This run uses the IHP SG13G2 PDK with a modified .lib file. The gates' delay, capacitance and power values were changed, so the results differ from those of the original IHP SG13G2. The other PDK files (.lef, .gds, wire RC) are unchanged.

$ cat src/rtl/lsu_pkg.sv
// Shared definitions for the load/store unit.
//   MEM_B/MEM_H/MEM_W/MEM_X : access width encodings (req_width, mem_width)
//   lsu_state_e             : LSU control state
//   is_misaligned()         : alignment test for a width/address pair
package lsu_pkg;

    localparam logic [1:0] MEM_B = 2'd0;
    localparam logic [1:0] MEM_H = 2'd1;
    localparam logic [1:0] MEM_W = 2'd2;
    localparam logic [1:0] MEM_X = 2'd3;  // illegal width

    typedef enum logic [1:0] {
        StIdle,
        StBusy,
        StResp
    } lsu_state_e;

    function automatic logic is_misaligned(input logic [1:0] width, input logic [1:0] addr_lo);
        logic mis;
        mis = 1'b0;
        case (width)
            MEM_H:   mis = addr_lo[0];
            MEM_W:   mis = (addr_lo != 2'b00);
            default: mis = 1'b0;
        endcase
        return mis;
    endfunction

endpackage

$ cat src/rtl/lsu_extend.sv
// Load data extension (combinational).
//   width       : access width (MEM_B / MEM_H / MEM_W)
//   is_unsigned : 1 = zero-extend, 0 = sign-extend
//   data_in     : right-justified responder data
//   data_out    : 32-bit extended load result (word passes through)
module lsu_extend
    import lsu_pkg::*;
(
    input  logic [1:0]  width,
    input  logic        is_unsigned,
    input  logic [31:0] data_in,
    output logic [31:0] data_out
);

    logic fill_b;
    logic fill_h;

    assign fill_b = ~is_unsigned & data_in[7];
    assign fill_h = ~is_unsigned & data_in[15];

    always_comb begin
        data_out = data_in;
        case (width)
            MEM_B:   data_out = {{24{fill_b}}, data_in[7:0]};
            MEM_H:   data_out = {{16{fill_h}}, data_in[15:0]};
            default: data_out = data_in;
        endcase
    end

endmodule

$ cat src/rtl/lsu.sv
// Load/store unit: accepts one pipeline access at a time, runs it on a simple
// strobe/ready memory bus with a BUSY-cycle timeout, and returns a one-cycle
// response with extended load data or an error flag.
//
// Build option: define LSU_MISALIGN_TRAP_EN to reject misaligned half/word
// accesses without bus activity; otherwise they are issued unchanged.
//
// Ports:
//   clk, rst                    clock, asynchronous active-high reset
//   req_valid/req_ready         request handshake (ready only in IDLE)
//   req_write, req_width,       store flag, width, load zero-extend flag,
//   req_unsigned, req_addr,     byte address, right-justified store data
//   req_wdata
//   resp_valid/resp_rdata/      one-cycle completion pulse, load data, error
//   resp_err
//   mem_addr/mem_width/         bus address, width, store data (held registers)
//   mem_write_data
//   mem_read_valid/             bus strobes, high only in BUSY
//   mem_write_valid
//   mem_read_data/mem_ready     responder data and completion
module lsu
    import lsu_pkg::*;
#(
    parameter int unsigned TIMEOUT = 16
) (
    input  logic        clk,
    input  logic        rst,
    input  logic        req_valid,
    output logic        req_ready,
    input  logic        req_write,
    input  logic [1:0]  req_width,
    input  logic        req_unsigned,
    input  logic [31:0] req_addr,
    input  logic [31:0] req_wdata,
    output logic        resp_valid,
    output logic [31:0] resp_rdata,
    output logic        resp_err,
    output logic [31:0] mem_addr,
    output logic        mem_read_valid,
    output logic        mem_write_valid,
    output logic [31:0] mem_write_data,
    output logic [1:0]  mem_width,
    input  logic [31:0] mem_read_data,
    input  logic        mem_ready
);

`ifdef LSU_MISALIGN_TRAP_EN
    localparam bit TrapEn = 1'b1;
`else
    localparam bit TrapEn = 1'b0;
`endif

    localparam logic [7:0] LastCnt = 8'(TIMEOUT - 1);

    lsu_state_e  state_q, state_d;
    logic [31:0] addr_q, wdata_q, rdata_q;
    logic [1:0]  width_q;
    logic        write_q, unsigned_q, err_q;
    logic [7:0]  cnt_q;

    logic        accept, reject, timeout;
    logic [31:0] ext_data;

    assign accept  = req_valid && (state_q == StIdle);
    assign reject  = (req_width == MEM_X) || (TrapEn && is_misaligned(req_width, req_addr[1:0]));
    // cnt_q holds (BUSY cycle number - 1); a ready in the final cycle still completes.
    assign timeout = (state_q == StBusy) && (cnt_q == LastCnt) && !mem_ready;

    lsu_extend u_extend (
        .width      (width_q),
        .is_unsigned(unsigned_q),
        .data_in    (mem_read_data),
        .data_out   (ext_data)
    );

    // State register
    always_ff @(posedge clk or posedge rst) begin
        if (rst) begin
            state_q <= StIdle;
        end else begin
            state_q <= state_d;
        end
    end

    // Next-state logic
    always_comb begin
        state_d = state_q;
        unique case (state_q)
            StIdle: begin
                if (accept) state_d = reject ? StResp : StBusy;
            end
            StBusy: begin
                if (mem_ready || timeout) state_d = StResp;
            end
            StResp:  state_d = StIdle;
            default: state_d = StIdle;
        endcase
    end

    // Outputs; strobes come from state and registers only, never from req_*.
    always_comb begin
        req_ready       = (state_q == StIdle);
        mem_read_valid  = (state_q == StBusy) && !write_q;
        mem_write_valid = (state_q == StBusy) && write_q;
        resp_valid      = (state_q == StResp);
        resp_err        = (state_q == StResp) && err_q;
        resp_rdata      = (state_q == StResp) ? rdata_q : 32'd0;
    end

    assign mem_addr       = addr_q;
    assign mem_width      = width_q;
    assign mem_write_data = wdata_q;

    // Request capture, BUSY counter and response data
    always_ff @(posedge clk or posedge rst) begin
        if (rst) begin
            addr_q     <= 32'd0;
            wdata_q    <= 32'd0;
            width_q    <= MEM_B;
            write_q    <= 1'b0;
            unsigned_q <= 1'b0;
            err_q      <= 1'b0;
            rdata_q    <= 32'd0;
            cnt_q      <= 8'd0;
        end else begin
            if (accept) begin
                addr_q     <= req_addr;
                wdata_q    <= req_wdata;
                width_q    <= req_width;
                write_q    <= req_write;
                unsigned_q <= req_unsigned;
                err_q      <= reject;
                rdata_q    <= 32'd0;
                cnt_q      <= 8'd0;
            end else if (state_q == StBusy) begin
                cnt_q <= cnt_q + 8'd1;
                if (mem_ready) begin
                    err_q   <= 1'b0;
                    rdata_q <= write_q ? 32'd0 : ext_data;
                end else if (timeout) begin
                    err_q   <= 1'b1;
                    rdata_q <= 32'd0;
                end
            end
        end
    end

endmodule
$ cat config.mk
export PLATFORM = ihp-sg13g2
export DESIGN_NAME = lsu
export DESIGN_NICKNAME = d
export VERILOG_FILES = /design/src/rtl/lsu_pkg.sv /design/src/rtl/lsu_extend.sv /design/src/rtl/lsu.sv
export SDC_FILE = /design/constraint.sdc
export NUM_CORES = 1
export LEC_CHECK = 0
export BUFFER_PORTS_ARGS = -buffer_cell sg13g2_buf_2
export CAP_MARGIN = 20
export CORE_AREA = 17 17 150 153
export DETAILED_ROUTE_END_ITERATION = 8
export DIE_AREA = 0 0 167 170
export LIB_FILES = /design/modified/sg13g2_stdcell_typ_1p20V_25C.lib
export PLACE_DENSITY_LB_ADDON = 0.3
export SYNTH_ARGS = -nofsm -noshare
export SYNTH_HDL_FRONTEND = slang
export SYNTH_SLANG_ARGS = --single-unit
$ cat constraint.sdc
create_clock -name clk -period 3.7 [get_ports clk]
set_input_delay 0.185 -clock clk [delete_from_list [all_inputs] [get_ports clk]]
set_output_delay 0.185 -clock clk [all_outputs]
set_load 0.02 [all_outputs]
$ cat ihp-sg13g2_excerpts/config.mk
# Some lines of ihp-sg13g2/config.mk
# A value set with ?= is a default, which the design's own settings replace.
export DONT_USE_CELLS += \
sg13g2_lgcp_1 \
sg13g2_sighold \
sg13g2_slgcp_1 \
sg13g2_dfrbp_2
export IO_PLACER_V ?= Metal2
export IO_PLACER_H ?= Metal3
export MIN_ROUTING_LAYER    ?= Metal2
export MAX_ROUTING_LAYER    ?= Metal5
$ cat ihp-sg13g2_excerpts/tech.lef
# Some lines of ihp-sg13g2/lef/sg13g2_tech.lef
LAYER Metal2
  TYPE ROUTING ;
  DIRECTION VERTICAL ;
  PITCH 0.48 ;
  WIDTH 0.20 ;
END Metal2
LAYER Metal3
  TYPE ROUTING ;
  DIRECTION HORIZONTAL ;
  PITCH 0.42 ;
  WIDTH 0.20 ;
END Metal3
LAYER Metal4
  TYPE ROUTING ;
  DIRECTION VERTICAL ;
  PITCH 0.48 ;
  WIDTH 0.20 ;
END Metal4
LAYER Metal5
  TYPE ROUTING ;
  DIRECTION HORIZONTAL ;
  PITCH 0.42 ;
  WIDTH 0.20 ;
END Metal5
# Some lines of ihp-sg13g2/lef/sg13g2_stdcell.lef
SITE CoreSite
  CLASS CORE ;
  SIZE 0.48 BY 3.78 ;
END CoreSite
$ cat ihp-sg13g2_excerpts/setRC.tcl
# Some lines of ihp-sg13g2/setRC.tcl
# kohm/um and pF/um, for estimates until the routed wires are extracted.
set_layer_rc -layer Metal2 -resistance 2.53519E-03 -capacitance 1.69121E-04
set_layer_rc -layer Metal3 -resistance 1.54329E-03 -capacitance 1.82832E-04
set_layer_rc -layer Metal4 -resistance 6.31424E-04 -capacitance 1.66454E-04
set_layer_rc -layer Metal5 -resistance 6.84051E-04 -capacitance 8.57431E-05
set_wire_rc -signal -resistance 2.07259E-03 -capacitance 1.73072E-04
set_wire_rc -clock -resistance 2.48603E-03 -capacitance 1.44812E-04
$ cat ihp-sg13g2_excerpts/modified/cells.lib
/* modified .lib (not the original values) */
/* Excerpt of the modified library that the flow read. It holds, for a selection of cell families,
   the type with the most total area after synthesis (run 1). It also covers part of the worst setup
   path after synthesis (run 1). Some of that path's arcs have their delay table, with only the
   index points near the path's slews and loads. Where several tables fit an arc's edges, the
   slowest sets its delay; tables that set no delay on this path are left out. The other tables are
   samples, cut to their first index points. Other cells, attributes and tables are omitted. */
/* /design/modified/sg13g2_stdcell_typ_1p20V_25C.lib (modified) */
library (sg13g2_stdcell_typ_1p20V_25C) {
  delay_model : table_lookup;
  capacitive_load_unit (1,pf);
  leakage_power_unit : "1pW";
  time_unit : "1ns";
  voltage_unit : "1V";
  nom_voltage : 1.2;
  power_lut_template (POWER_7x7ds1) {
    variable_1 : input_transition_time;
    variable_2 : total_output_net_capacitance;
  }
  lu_table_template (TIMING_DELAY_7x7ds1) {
    variable_1 : input_net_transition;
    variable_2 : total_output_net_capacitance;
  }
  power_lut_template (passive_POWER_7x1ds1) {
    variable_1 : input_transition_time;
  }
  cell (sg13g2_a21o_1) {
    area : 12.7008;
    cell_leakage_power : 79.148;
    pin (X) {
      direction : "output";
      function : "((A1*A2)+B1)";
      max_capacitance : 0.3;
      timing () {
        related_pin : "A1";
        timing_sense : positive_unate;
        timing_type : combinational;
        cell_rise (TIMING_DELAY_7x7ds1) {
          index_1 ("0.0186, 0.0966");
          index_2 ("0.001, 0.0234");
          values ( \
            "0.0969224, 0.181752", \
            "0.139972, 0.224951" \
          );
        }
      }
      internal_power () {
        related_pin : "B1";
        rise_power (POWER_7x7ds1) {
          index_1 ("0.0186, 0.0966, 0.174");
          index_2 ("0.001, 0.0234, 0.039");
          values ( \
            "0.00552708, 0.00589509, 0.00589636", \
            "0.00521222, 0.00552455, 0.00564314", \
            "0.00521849, 0.00542649, 0.00544021" \
          );
        }
      }
    }
    pin (A1) {
      direction : "input";
      capacitance : 0.00317957;
    }
    pin (A2) {
      direction : "input";
      capacitance : 0.00328459;
    }
    pin (B1) {
      direction : "input";
      capacitance : 0.00307901;
    }
  }
  cell (sg13g2_and2_1) {
    area : 9.072;
    cell_leakage_power : 55.044;
    pin (X) {
      direction : "output";
      function : "(A*B)";
      max_capacitance : 0.3;
    }
    pin (A) {
      direction : "input";
      capacitance : 0.00223745;
    }
    pin (B) {
      direction : "input";
      capacitance : 0.00223179;
    }
  }
  cell (sg13g2_and2_2) {
    area : 10.8864;
    pin (X) {
      direction : "output";
      function : "(A*B)";
      max_capacitance : 0.6;
      timing () {
        related_pin : "A";
        timing_sense : positive_unate;
        timing_type : combinational;
        cell_rise (TIMING_DELAY_7x7ds1) {
          index_1 ("0.0186, 0.0966, 0.174");
          index_2 ("0.001, 0.0468, 0.078");
          values ( \
            "0.116555, 0.227068, 0.289561", \
            "0.168188, 0.279896, 0.342388", \
            "0.205143, 0.319555, 0.382203" \
          );
        }
      }
    }
    pin (A) {
      direction : "input";
      capacitance : 0.002234;
    }
    pin (B) {
      direction : "input";
      capacitance : 0.00224683;
    }
  }
  cell (sg13g2_buf_1) {
    area : 7.2576;
    cell_leakage_power : 61.7775;
    pin (X) {
      direction : "output";
      function : "A";
      max_capacitance : 0.3;
    }
    pin (A) {
      direction : "input";
      capacitance : 0.00210495;
    }
  }
  cell (sg13g2_buf_4) {
    area : 14.5152;
    pin (X) {
      direction : "output";
      function : "A";
      max_capacitance : 1.2;
      timing () {
        related_pin : "A";
        timing_sense : positive_unate;
        timing_type : combinational;
        cell_rise (TIMING_DELAY_7x7ds1) {
          index_1 ("0.0186, 0.0966, 0.174");
          index_2 ("0.001, 0.0936, 0.156");
          values ( \
            "0.0616505, 0.127431, 0.16573", \
            "0.0979289, 0.164738, 0.202838", \
            "0.1236, 0.192561, 0.230513" \
          );
        }
      }
    }
    pin (A) {
      direction : "input";
      capacitance : 0.003443;
    }
  }
  cell (sg13g2_dfrbpq_1) {
    area : 48.9888;
    cell_leakage_power : 306.31;
    pin (Q) {
      direction : "output";
      function : "IQ";
      max_capacitance : 0.3;
      timing () {
        related_pin : "CLK";
        timing_sense : non_unate;
        timing_type : rising_edge;
        cell_rise (TIMING_DELAY_7x7ds1) {
          index_1 ("0.0186, 0.0966");
          index_2 ("0.001, 0.0234");
          values ( \
            "0.190701, 0.270298", \
            "0.236537, 0.316836" \
          );
        }
      }
    }
    pin (CLK) {
      direction : "input";
      capacitance : 0.00288047;
      internal_power () {
        rise_power (passive_POWER_7x1ds1) {
          index_1 ("0.0186, 0.0966");
          values ( \
            "0.0154655, 0.0149247" \
          );
        }
      }
    }
    pin (D) {
      direction : "input";
      capacitance : 0.0014764;
    }
    pin (RESET_B) {
      direction : "input";
      capacitance : 0.00529013;
    }
    ff (IQ,IQN) {
      clear : "RESET_B'";
      clocked_on : "CLK";
      next_state : "D";
    }
  }
  cell (sg13g2_inv_1) {
    area : 5.4432;
    cell_leakage_power : 35.2818;
    pin (Y) {
      direction : "output";
      function : "!(A)";
      max_capacitance : 0.3;
      timing () {
        related_pin : "A";
        timing_sense : negative_unate;
        timing_type : combinational;
        cell_rise (TIMING_DELAY_7x7ds1) {
          index_1 ("0.0186, 0.0966, 0.174");
          index_2 ("0.001, 0.0234");
          values ( \
            "0.0246776, 0.101876", \
            "0.0478001, 0.152855", \
            "0.0593512, 0.193236" \
          );
        }
      }
    }
    pin (A) {
      direction : "input";
      capacitance : 0.00252336;
    }
  }
  cell (sg13g2_mux2_1) {
    area : 18.144;
    cell_leakage_power : 174.901;
    pin (X) {
      direction : "output";
      function : "(!S*A0)+(S*A1)";
      max_capacitance : 0.3;
      timing () {
        related_pin : "S";
        timing_sense : negative_unate;
        timing_type : combinational;
        when : "(A0 * !A1)";
        cell_rise (TIMING_DELAY_7x7ds1) {
          index_1 ("0.0966, 0.174");
          index_2 ("0.001, 0.0234");
          values ( \
            "0.129511, 0.189842", \
            "0.147529, 0.207837" \
          );
        }
      }
      internal_power () {
        related_pin : "S";
        rise_power (POWER_7x7ds1) {
          index_1 ("0.0186, 0.0966, 0.174");
          index_2 ("0.001, 0.0234");
          values ( \
            "0.0127982, 0.0133349", \
            "0.0126695, 0.0131789", \
            "0.0126255, 0.0130351" \
          );
        }
      }
    }
    pin (A0) {
      direction : "input";
      capacitance : 0.00322544;
    }
    pin (A1) {
      direction : "input";
      capacitance : 0.00334615;
    }
    pin (S) {
      direction : "input";
      capacitance : 0.00585836;
    }
  }
  cell (sg13g2_nand2_1) {
    area : 7.2576;
    cell_leakage_power : 69.8712;
    pin (Y) {
      direction : "output";
      function : "!(A*B)";
      max_capacitance : 0.3;
    }
    pin (A) {
      direction : "input";
      capacitance : 0.00346312;
    }
    pin (B) {
      direction : "input";
      capacitance : 0.00357374;
    }
  }
  cell (sg13g2_nand4_1) {
    area : 10.8864;
    pin (Y) {
      direction : "output";
      function : "!(A*B*C*D)";
      max_capacitance : 0.3;
      timing () {
        related_pin : "D";
        timing_sense : negative_unate;
        timing_type : combinational;
        cell_fall (TIMING_DELAY_7x7ds1) {
          index_1 ("0.0186, 0.0966, 0.174");
          index_2 ("0.001, 0.0234");
          values ( \
            "0.121116, 0.380899", \
            "0.158839, 0.423378", \
            "0.18469, 0.457617" \
          );
        }
      }
    }
    pin (A) {
      direction : "input";
      capacitance : 0.00344524;
    }
    pin (B) {
      direction : "input";
      capacitance : 0.00361241;
    }
    pin (C) {
      direction : "input";
      capacitance : 0.00363488;
    }
    pin (D) {
      direction : "input";
      capacitance : 0.00359921;
    }
  }
  cell (sg13g2_nor2_1) {
    area : 7.2576;
    cell_leakage_power : 52.2418;
    pin (Y) {
      direction : "output";
      function : "!(A+B)";
      max_capacitance : 0.3;
    }
    pin (A) {
      direction : "input";
      capacitance : 0.0040441;
    }
    pin (B) {
      direction : "input";
      capacitance : 0.00388235;
    }
  }
  cell (sg13g2_nor2b_2) {
    area : 12.7008;
    pin (Y) {
      direction : "output";
      function : "!(A+!B_N)";
      max_capacitance : 0.6;
      timing () {
        related_pin : "B_N";
        timing_sense : positive_unate;
        timing_type : combinational;
        cell_rise (TIMING_DELAY_7x7ds1) {
          index_1 ("0.0186, 0.0966, 0.174");
          index_2 ("0.001, 0.0468, 0.078");
          values ( \
            "0.105267, 0.286736, 0.407065", \
            "0.156223, 0.33785, 0.458561", \
            "0.190052, 0.372742, 0.493407" \
          );
        }
      }
    }
    pin (A) {
      direction : "input";
      capacitance : 0.00754329;
    }
    pin (B_N) {
      direction : "input";
      capacitance : 0.00356503;
    }
  }
  cell (sg13g2_o21ai_1) {
    area : 9.072;
    cell_leakage_power : 54.4552;
    pin (Y) {
      direction : "output";
      function : "!((A1+A2)*B1)";
      max_capacitance : 0.3;
      timing () {
        related_pin : "A1";
        timing_sense : negative_unate;
        timing_type : combinational;
        cell_rise (TIMING_DELAY_7x7ds1) {
          index_1 ("0.0186, 0.0966");
          index_2 ("0.001, 0.0234");
          values ( \
            "0.0795414, 0.266116", \
            "0.113464, 0.304678" \
          );
        }
      }
    }
    pin (A1) {
      direction : "input";
      capacitance : 0.00333783;
    }
    pin (A2) {
      direction : "input";
      capacitance : 0.00330719;
    }
    pin (B1) {
      direction : "input";
      capacitance : 0.00317753;
    }
  }
  cell (sg13g2_or4_1) {
    area : 14.5152;
    cell_leakage_power : 81.9119;
    pin (X) {
      direction : "output";
      function : "(A+B+C+D)";
      max_capacitance : 0.3;
      timing () {
        related_pin : "A";
        timing_sense : positive_unate;
        timing_type : combinational;
        cell_rise (TIMING_DELAY_7x7ds1) {
          index_1 ("0.0186, 0.0966");
          index_2 ("0.001, 0.0234");
          values ( \
            "0.078358, 0.159142", \
            "0.128331, 0.208937" \
          );
        }
      }
    }
    pin (A) {
      direction : "input";
      capacitance : 0.00310542;
    }
    pin (B) {
      direction : "input";
      capacitance : 0.00299658;
    }
    pin (C) {
      direction : "input";
      capacitance : 0.00295727;
    }
    pin (D) {
      direction : "input";
      capacitance : 0.00285875;
    }
  }
  cell (sg13g2_xor2_1) {
    area : 14.5152;
    cell_leakage_power : 92.4085;
    pin (X) {
      direction : "output";
      function : "(A^B)";
      max_capacitance : 0.3;
      timing () {
        related_pin : "A";
        timing_sense : non_unate;
        timing_type : combinational;
        cell_rise (TIMING_DELAY_7x7ds1) {
          index_1 ("0.0186, 0.0966");
          index_2 ("0.001, 0.0234");
          values ( \
            "0.0546154, 0.17732", \
            "0.0812258, 0.208103" \
          );
        }
      }
    }
    pin (A) {
      direction : "input";
      capacitance : 0.00764121;
    }
    pin (B) {
      direction : "input";
      capacitance : 0.00683036;
    }
  }
}
# results with the modified .lib
**Word level (Yosys, flattened, before mapping)**

Cells that the tools add are included.

- Input bits: 104
- Register bits: 111
- Word-level logic and storage cells: 52

- Reduce and logical (&&, ||, !) cells: 15
- Add/subtract/negate cells: 1
- Eq/ne operators: 7
- Multiplexer cells: 17
- Bitwise logic cells: 3

Operators with widths:

| kind | number |
|---|---|
| 32-bit two-way mux | 6 |
| 32-bit one-hot mux with 2 select lines | 1 |
| 8-bit two-way mux | 2 |
| 8-bit by 1-bit adder with 8-bit output (second input constant) | 1 |
| 8-bit by 4-bit == test with 1-bit output (second input constant) | 1 |
| 1-bit logical AND | 6 |
| 2-bit two-way mux | 3 |
| 2-bit by 1-bit == test with 1-bit output (second input constant) | 2 |
| 2-bit == test (second input constant) | 2 |
| 2-bit zero test | 2 |
| 1-bit two-way mux | 4 |
| 2-bit one-hot mux with 2 select lines | 1 |
| 2-bit AND reduction | 2 |
| 3-bit nonzero test | 1 |
| 1-bit AND | 2 |
| 1-bit zero test | 2 |
| 2-bit by 1-bit != test with 1-bit output (second input constant) | 1 |
| 2-bit != test (second input constant) | 1 |
| 2-bit nonzero test | 1 |
| 1-bit logical OR | 1 |
| 1-bit NOT | 1 |

**Logic depth before layout (Yosys ltp)**

Gate-level depths: netlist (run 1).

- Word-level depth: 7
- Depth in mapped cells: 6
- Gate-level depth less buffers: 4

**Hierarchy**

A second synthesis (run 1) with hierarchy kept.

- Cell total of the unflattened synthesis: 443
- Area, all modules: 9235.2 um^2

By module, submodules not included:

| module | cells each | seq. area each (um^2) | area an instance (um^2) | instances |
|---|---|---|---|---|
| lsu | 387 | 5437.8 | 8545.7 | 1 |
| lsu_extend | 56 | 0.0 | 689.5 | 1 |

**Least setup slack after synthesis (run 1)**

Ideal clock, no wire load.

- Kind: reg2reg
- Start: register state_q[0]
- End: register cnt_q[7]
- Required time: 3557 ps
- Path slack: 2455 ps
- Period minus slack after synthesis: 1245 ps
- Arrival: 1102 ps
- Path buffers: 1
- Stages on the path, launching flop included: 6
- Library setup time: 143 ps
- Path through: dfrbpq_1 -> nor2b_2 -> buf_4 -> and2_2 -> nand4_1 -> mux2_1

- Word-level cells in the longest chain between the ends: 3

Ends and longest elaborated chain:

| element | RTL line | RTL |
|---|---|---|
| start, declared | lsu.sv:55 | `lsu_state_e state_q, state_d;` |
| start signal, assigned | lsu.sv:79 | `state_q <= StIdle;` |
| start signal, assigned | lsu.sv:81 | `state_q <= state_d;` |
| 2-bit zero test | lsu.sv:64 | `assign accept = req_valid && (state_q == StIdle);` |
| 1-bit logical AND | lsu.sv:64 |  |
| 8-bit two-way mux / 2-bit nonzero test (equally long branches) | n/a |  |
| end signal, assigned | lsu.sv:136 | `cnt_q <= cnt_q + 8'd1;` |
| end, declared | lsu.sv:59 | `logic [7:0] cnt_q;` |

Parallel ways exist; a longest one is shown, timed or not.
A chain may end at the register's enable or synchronous reset.

**Final worst setup path (run 1)**

- Start: register state_q[1]
- End: output resp_rdata[19]

- Word-level cells in the longest chain between the ends: 2

Ends and longest elaborated chain:

| element | RTL line | RTL |
|---|---|---|
| 2-bit == test | lsu.sv:107 | `resp_rdata = (state_q == StResp) ? rdata_q : 32'd0;` |
| 32-bit two-way mux | lsu.sv:107 |  |
| end, declared | lsu.sv:36 | `output logic [31:0] resp_rdata,` |

Every way passes these cells.

**Cells and area after synthesis (run 1), for the excerpt's cell types**

Instances and area:

| cell type | number | area (um^2) |
|---|---|---|
| dfrbpq_1 | 111 | 5437.8 |
| mux2_1 | 70 | 1270.1 |
| a21o_1 | 33 | 419.1 |
| and2_1 | 42 | 381.0 |
| nand2_1 | 17 | 123.4 |
| o21ai_1 | 13 | 117.9 |
| buf_1 | 16 | 116.1 |
| nor2_1 | 9 | 65.3 |
| xor2_1 | 3 | 43.5 |
| nand4_1 | 3 | 32.7 |
| inv_1 | 4 | 21.8 |
| buf_4 | 1 | 14.5 |
| or4_1 | 1 | 14.5 |
| nor2b_2 | 1 | 12.7 |
| and2_2 | 1 | 10.9 |
| other types (15) | 55 | 598.8 |
| total | 380 | 8680.1 |

**Cell delays on the worst setup path before layout (run 1)**

Ideal clock, no wire load.

- Kind: reg2reg
- Clock arrival at the launching flip-flop: 0.0000 ns

Arcs:

| cell type | timing arc | edge in and out | input slew (ns) | fanout | output load (pF) | cell delay (ns) |
|---|---|---|---|---|---|---|
| dfrbpq_1 | CLK -> Q | rise -> rise | 0.0000 | 4 | 0.0221 | 0.2547 |
| nor2b_2 | B_N -> Y | rise -> rise | 0.1198 | 3 | 0.0140 | 0.2181 |
| buf_4 | A -> X | rise -> rise | 0.1140 | 10 | 0.0334 | 0.1272 |
| and2_2 | A -> X | rise -> rise | 0.0462 | 2 | 0.0105 | 0.1579 |
| nand4_1 | D -> Y | rise -> fall | 0.0581 | 1 | 0.0058 | 0.1965 |
| mux2_1 | S -> X | fall -> rise | 0.1703 | 1 | 0.0015 | 0.1479 |

- Arrival: 1.1023 ns
- Required time: 3.5570 ns
- Path slack: 2.4547 ns

# results with the modified .lib
==> results of run 1 <==
[cell families after synthesis]
| group | Yosys count | share of synthesized area |
|---|---|---|
| AO/OA/AOI/OAI | 77 | 0.0955 |
| AND/OR/NAND/NOR | 89 | 0.0941 |
| buffers and inverters | 29 | 0.0309 |
| multiplexers | 70 | 0.146 |
| XOR/XNOR | 4 | 0.00669 |
| flip-flops | 111 | 0.626 |
[registers in the layout, summed over array words and instances, names as in the netlist]
register and cells:
state_q 2, unsigned_q 1, cnt_q 8, mem_addr 32, mem_write_data 32, rdata_q 32
write_q 1, mem_width 2, err_q 1
[routing by layer]
metal	wire length, um	GRT usage	vias up
Metal5	0	0	-
Metal4	212	0	0
Metal3	8350	0.139	51
Metal2	9230	0.205	1675
Metal1	-	-	1889
[stage by stage]
stage / std cells / hold WS (ns) / power (mW)
6_report: 625 / 0.0816 / 4.78
5_1_grt: 625 / 0.0452 / 4.94
4_1_cts: 625 / 0.0687 / 4.81
3_5_place_dp: 607 / 0.343 / 4.17
3_3_place_gp: 607 / 0.341 / 4.14
2_1_floorplan: 380 / 0.289 / 3.78
[cell type report]
| type | instances | area (um2) | area share |
|---|---|---|---|
| flip-flops and latches | 111 | 5440 | 0.492 |
| multi-input cells | 240 | 2970 | 0.269 |
| repair buffers | 252 | 2200 | 0.199 |
| clock buffers | 18 | 406 | 0.0368 |
| inverters | 4 | 21.8 | 0.00197 |
[path summary, 6_finish.rpt]
check	from	to	slack, ns	cells after the start
min reg2reg	mem_write_data[27]	mem_write_data[27]	0.35	1
max	state_q[1]	resp_rdata[19]	1.91	5
max in group asynchronous	rst	rdata_q[11]	2.60	6
max reg2reg	state_q[0]	mem_write_data[21]	1.98	7
min	req_addr[1]	mem_addr[1]	0.08	2
min in group asynchronous	rst	mem_write_data[26]	0.27	2
[cells in the mapped netlist]
cell      count  area [um2]
and2_1       42         381
nand2_2       2        21.8
xnor2_1       1        14.5
a221oi_1      1        14.5
nor3_2        1        16.3
nand3b_1      1        12.7
nand2_1      17         123
nor2b_2       1        12.7
nand2b_2      1        14.5
buf_4         1        14.5
o21ai_1      13         118
nor2_2        1        10.9
and4_1        1        14.5
inv_1         4        21.8
nor2_1        9        65.3
nor2b_1       1        9.07
dfrbpq_1    111        5440
mux2_1       70        1270
buf_2         5        45.4
a21oi_2       1        14.5
a21o_1       33         419
nand3_1       6        54.4
nor4_2        1        21.8
buf_1        16         116
and2_2        1        10.9
nand4_1       3        32.7
a21oi_1      29         263
buf_8         3        70.8
xor2_1        3        43.5
or4_1         1        14.5
[worst max-delay path, stage by stage, from the launching register on]
cell and delay [ns]:
dfrbpq_1 0.29, nor2b_1 0.44, buf_1 0.20, buf_1 0.14, and2_1 0.16, buf_2 0.09
[where the power goes]
group / internal (mW) / switching [mW]
logic: 0.523 / 0.479
clock network: 0.381 / 0.263
registers: 2.98 / 0.152
total: 3.88 / 0.895
==> out/metrics.yaml, run 1 <==
timing.final.crit_share: 0.483
cts_buffer_depth: 2
layout_common_cells: "buf_2, dfrbpq_1, mux2_1, buf_1, and2_1"
fin_worst_skew_ns: 0.00627
ys_seq_elements: 111
violations: "fanout limit"
path_clk_slew_ns: 0.03
syn-num-nets: 484
place.gp.congestion: 0.584
vdd_drop_max_mv: 11.1
netlist_area_um2: 8680
setup_viol: 0
grt_pass1_vias: 4060
arrival_ns: 1.60
postRouteAntennaNets: 0
num_antenna_cells: 0
wl_per_cell_um: 28.5
vias: 3615
grtUsageTotal: 0.0839
areaGrowthSynthToFinish_pct: 27.2
synthCells: 380
drt_pass1_iterations: 4
worst_setup_path_start_kind: "register"
cts_root_buf: "buf_4"
port_buffers: 206
layout-drive-gt1-share: 0.373
cts_tree: "done"
drv_slew: 0
final_util: 0.630
layout_commonest_cell: "buf_2"
cts_setup_buffers: 0
fill_cells: 877
grt_pass1_wl_mm: 27.1
setup_ws_ns: 1.91
cts_hold_buffers: 0
pre_cts_ws_ns: 1.96
cts.sinks: 111
ys_seq_area_frac: 0.626
grt.overflow.total: 0
h-tree-depth: 4
drt-total-wl_mm: 17.8
die-area_um2: 28400
outcome: "finished with violations"
power.density_nw_per_um2: 433
drc: 0
nNetsFinal: 730
core_um2: 17500
clkLatencyLatePin_ns: 0.28
endpoint_kind: "primary output"
synthDistinctLibCells: 30
cts_resized: 0
drtIter0Drc: 145
worstPathRequired_ns: 3.51
cap_violations: 0
rsz0062_at_grt: "false"
power.leakage_nw: 275
fin_crit_ns: 1.79
dpl-instance-area_um2: 10600
hold_class: "in2reg"
antenna_found_initial: 0
dp.final_hpwl_mm: 14.7
fanout_violations: 1
relSlewSlack: 0.829
rows: 35
hold_violations: 0
io_pins: 207
die_y_um: 170
critPathKind: "reg2out"
numCtsBuffers: 17
ys_warn_count: 1
initial_core_util: 0.495
finish.instance_area_um2: 11000
synth.avg_cell_area_um2: 22.8
taps: 0
viasPerCell: 5.78
fmax_ghz: 0.560
grt_max_degree: 17
crit_path_max_fanout: 8
fp.dieW_um: 167
tightest_slew_ns: 0.428
final.setup.tns_ns: 0
Power figures use the tool's default switching activity.
==> run 2, diff against run 1 <==
CORE_AREA = 17 17 157 160   (was 17 17 150 153)
DIE_AREA = 0 0 174 177   (was 0 0 167 170)
clock period = 1.6 ns   (was 3.7 ns; I/O delays follow)
# results with the modified .lib
==> out/metrics.yaml, run 2 (synthesis results as in run 1) <==
postRouteAntennaNets: 0  # unchanged
power.density_nw_per_um2: 1020  # was 433 nW/um2
die-area_um2: 30800  # was 28,400 um2
drtIter0Drc: 99  # was 145
grt_pass1_wl_mm: 27.9  # was 27.1 mm
endpoint_kind: "register"  # was primary output
initial_core_util: 0.444  # was 0.495
layout_commonest_cell: "buf_2"  # unchanged
worstPathBufferInverterCount: 2  # was 3
nNetsFinal: 767  # was 730
hold_class: "in2reg"  # unchanged
io_pins: 207  # unchanged
timing.final.crit_share: 0.919
num_antenna_cells: 0  # unchanged
final.setup.tns_ns: 0  # unchanged
arrival_ns: 1.57  # was 1.60 ns
violations: "fanout limit"  # unchanged
drt_pass1_iterations: 4  # unchanged
grt_pass1_vias: 4033  # was 4,060
setup_viol: 0  # unchanged
cp_common_cell: "a21o_1"  # was buf_1
cts.sinks: 111  # unchanged
vdd_drop_max_mv: 16.3  # was 11.1 mV
cp_top_family: "compound AO/OA/AOI/OAI gates"  # was simple AND/OR/NAND/NOR gates
die_y_um: 177  # was 170 um
fill_cells: 962  # was 877
fmax_ghz: 0.680
areaGrowthSynthToFinish_pct: 36.8  # was 27.2%
final_util: 0.608  # was 0.630
fin_worst_skew_ns: 0.00277  # was 0.00627 ns
viasPerCell: 5.47  # was 5.78
power.leakage_nw: 331  # was 275 nW
critPathKind: "reg2reg"  # was reg2out
core_um2: 19500  # was 17,500 um2
crit_path_max_fanout: 8  # unchanged
rows: 37  # was 35
drc: 0  # unchanged
cap_violations: 0  # unchanged
tightest_slew_ns: 0.292  # was 0.428 ns
rsz0062_at_grt: "false"  # unchanged
cts_buffer_depth: 2  # unchanged
antenna_found_initial: 0  # unchanged
numCtsBuffers: 17  # unchanged
taps: 0  # unchanged
drt-total-wl_mm: 18.4  # was 17.8 mm
grt.overflow.total: 0  # unchanged
fp.dieW_um: 174  # was 167 um
vias: 3620  # was 3,615
cts_tree: "done"  # unchanged
outcome: "finished with violations"  # unchanged
cts_root_buf: "buf_8"  # was buf_4
cpMaxStageDelayCell: "nor4_2"  # was nor2b_1
cts_resized: 0  # unchanged
layout_common_cells: "buf_2, dfrbpq_1, mux2_1, buf_1, and2_1"  # unchanged
fin_crit_ns: 1.47
grt_max_degree: 17  # unchanged
relSlewSlack: 0.883  # was 0.829
worst_setup_path_start_kind: "register"  # unchanged
path_clk_slew_ns: 0.02  # was 0.03 ns
hold_violations: 0  # unchanged
fanout_violations: 1  # unchanged
drv_slew: 0  # unchanged
fin_total_pwr_mw: 12.1  # was 4.78 mW
critPathMaxStageDelay_ns: 0.30  # was 0.44 ns
dp.final_hpwl_mm: 15.1  # was 14.7 mm
h-tree-depth: 4  # unchanged
grtUsageTotal: 0.0798  # was 0.0839
wl_per_cell_um: 27.8  # was 28.5 um
port_buffers: 206  # unchanged
clkLatencyLatePin_ns: 0.24  # was 0.28 ns
layout-drive-gt1-share: 0.367  # was 0.373
cp_cell_sequence: "nor4_2 > a21o_1 > a21oi_2 > buf_2 > buf_1 > a21o_1"  # was nor2b_1 > buf_1 > buf_1 > and2_1 > buf_2
worstPathRequired_ns: 1.70  # was 3.51 ns
place.gp.congestion: 0.578  # was 0.584
[run 2: cell types whose count changed in the layout (fill, tap and decap cells not counted), sizes merged]
cell | before | now
buf | 270 | 287
dlygate4sd3 | 0 | 20
[run 2: through the flow]
stage | cells | worst slack (ns) | instance area, um2 | hold WS, ns
6_report | 662 | 0.130 | 11900 | 0.0189
5_1_grt | 662 | 0.0439 | 11900 | 0.000163
4_1_cts | 647 | 0.145 | 11600 | 0.000344
3_5_place_dp | 624 | 0.144 | 10800 | 0.264
3_3_place_gp | 624 | 0.178 | 10800 | 0.263
2_1_floorplan | 380 | 0.00650 | 8680 | 0.184
[run 2: worst paths after layout]
check	start	slack [ns]	end	cells past startpoint
hold / removal	req_addr[9]	0.02	mem_addr[9]	2
min in group asynchronous	rst	0.26	mem_write_data[1]	3
setup reg to reg	cnt_q[4]	0.13	rdata_q[21]	6
setup / recovery	cnt_q[4]	0.13	rdata_q[21]	6
hold reg to reg	mem_write_data[9]	0.35	mem_write_data[9]	1
max in group asynchronous	rst	0.95	mem_addr[11]	5
[run 2: metal layers]
metal | global-route usage | vias up | wire length, um
Metal1 | - | 1965 | -
Metal2 | 0.193 | 1635 | 9710
Metal3 | 0.133 | 20 | 8610
Metal4 | 0 | 0 | 90
Metal5 | 0 | - | 0
[run 2: repair_timing]
action	in CTS	in global routing
setup buffers	0	0
hold buffers	5	15
endpoints found under the hold margin	5	15
[run 2: power by group]
group | internal [mW] | switching, mW
Combinational | 1.28 | 1.14
Clock | 1.72 | 0.729
Sequential | 6.90 | 0.336
[run 2: layout make-up]
class | count | area, um2 | share of cell area
Timing Repair Buffer | 289 | 2670 | 0.225
Multi-Input combinational cell | 240 | 2970 | 0.250
Inverter | 4 | 23.6 | 0.00199
Clock buffer | 18 | 764 | 0.0643
Sequential cell | 111 | 5440 | 0.458
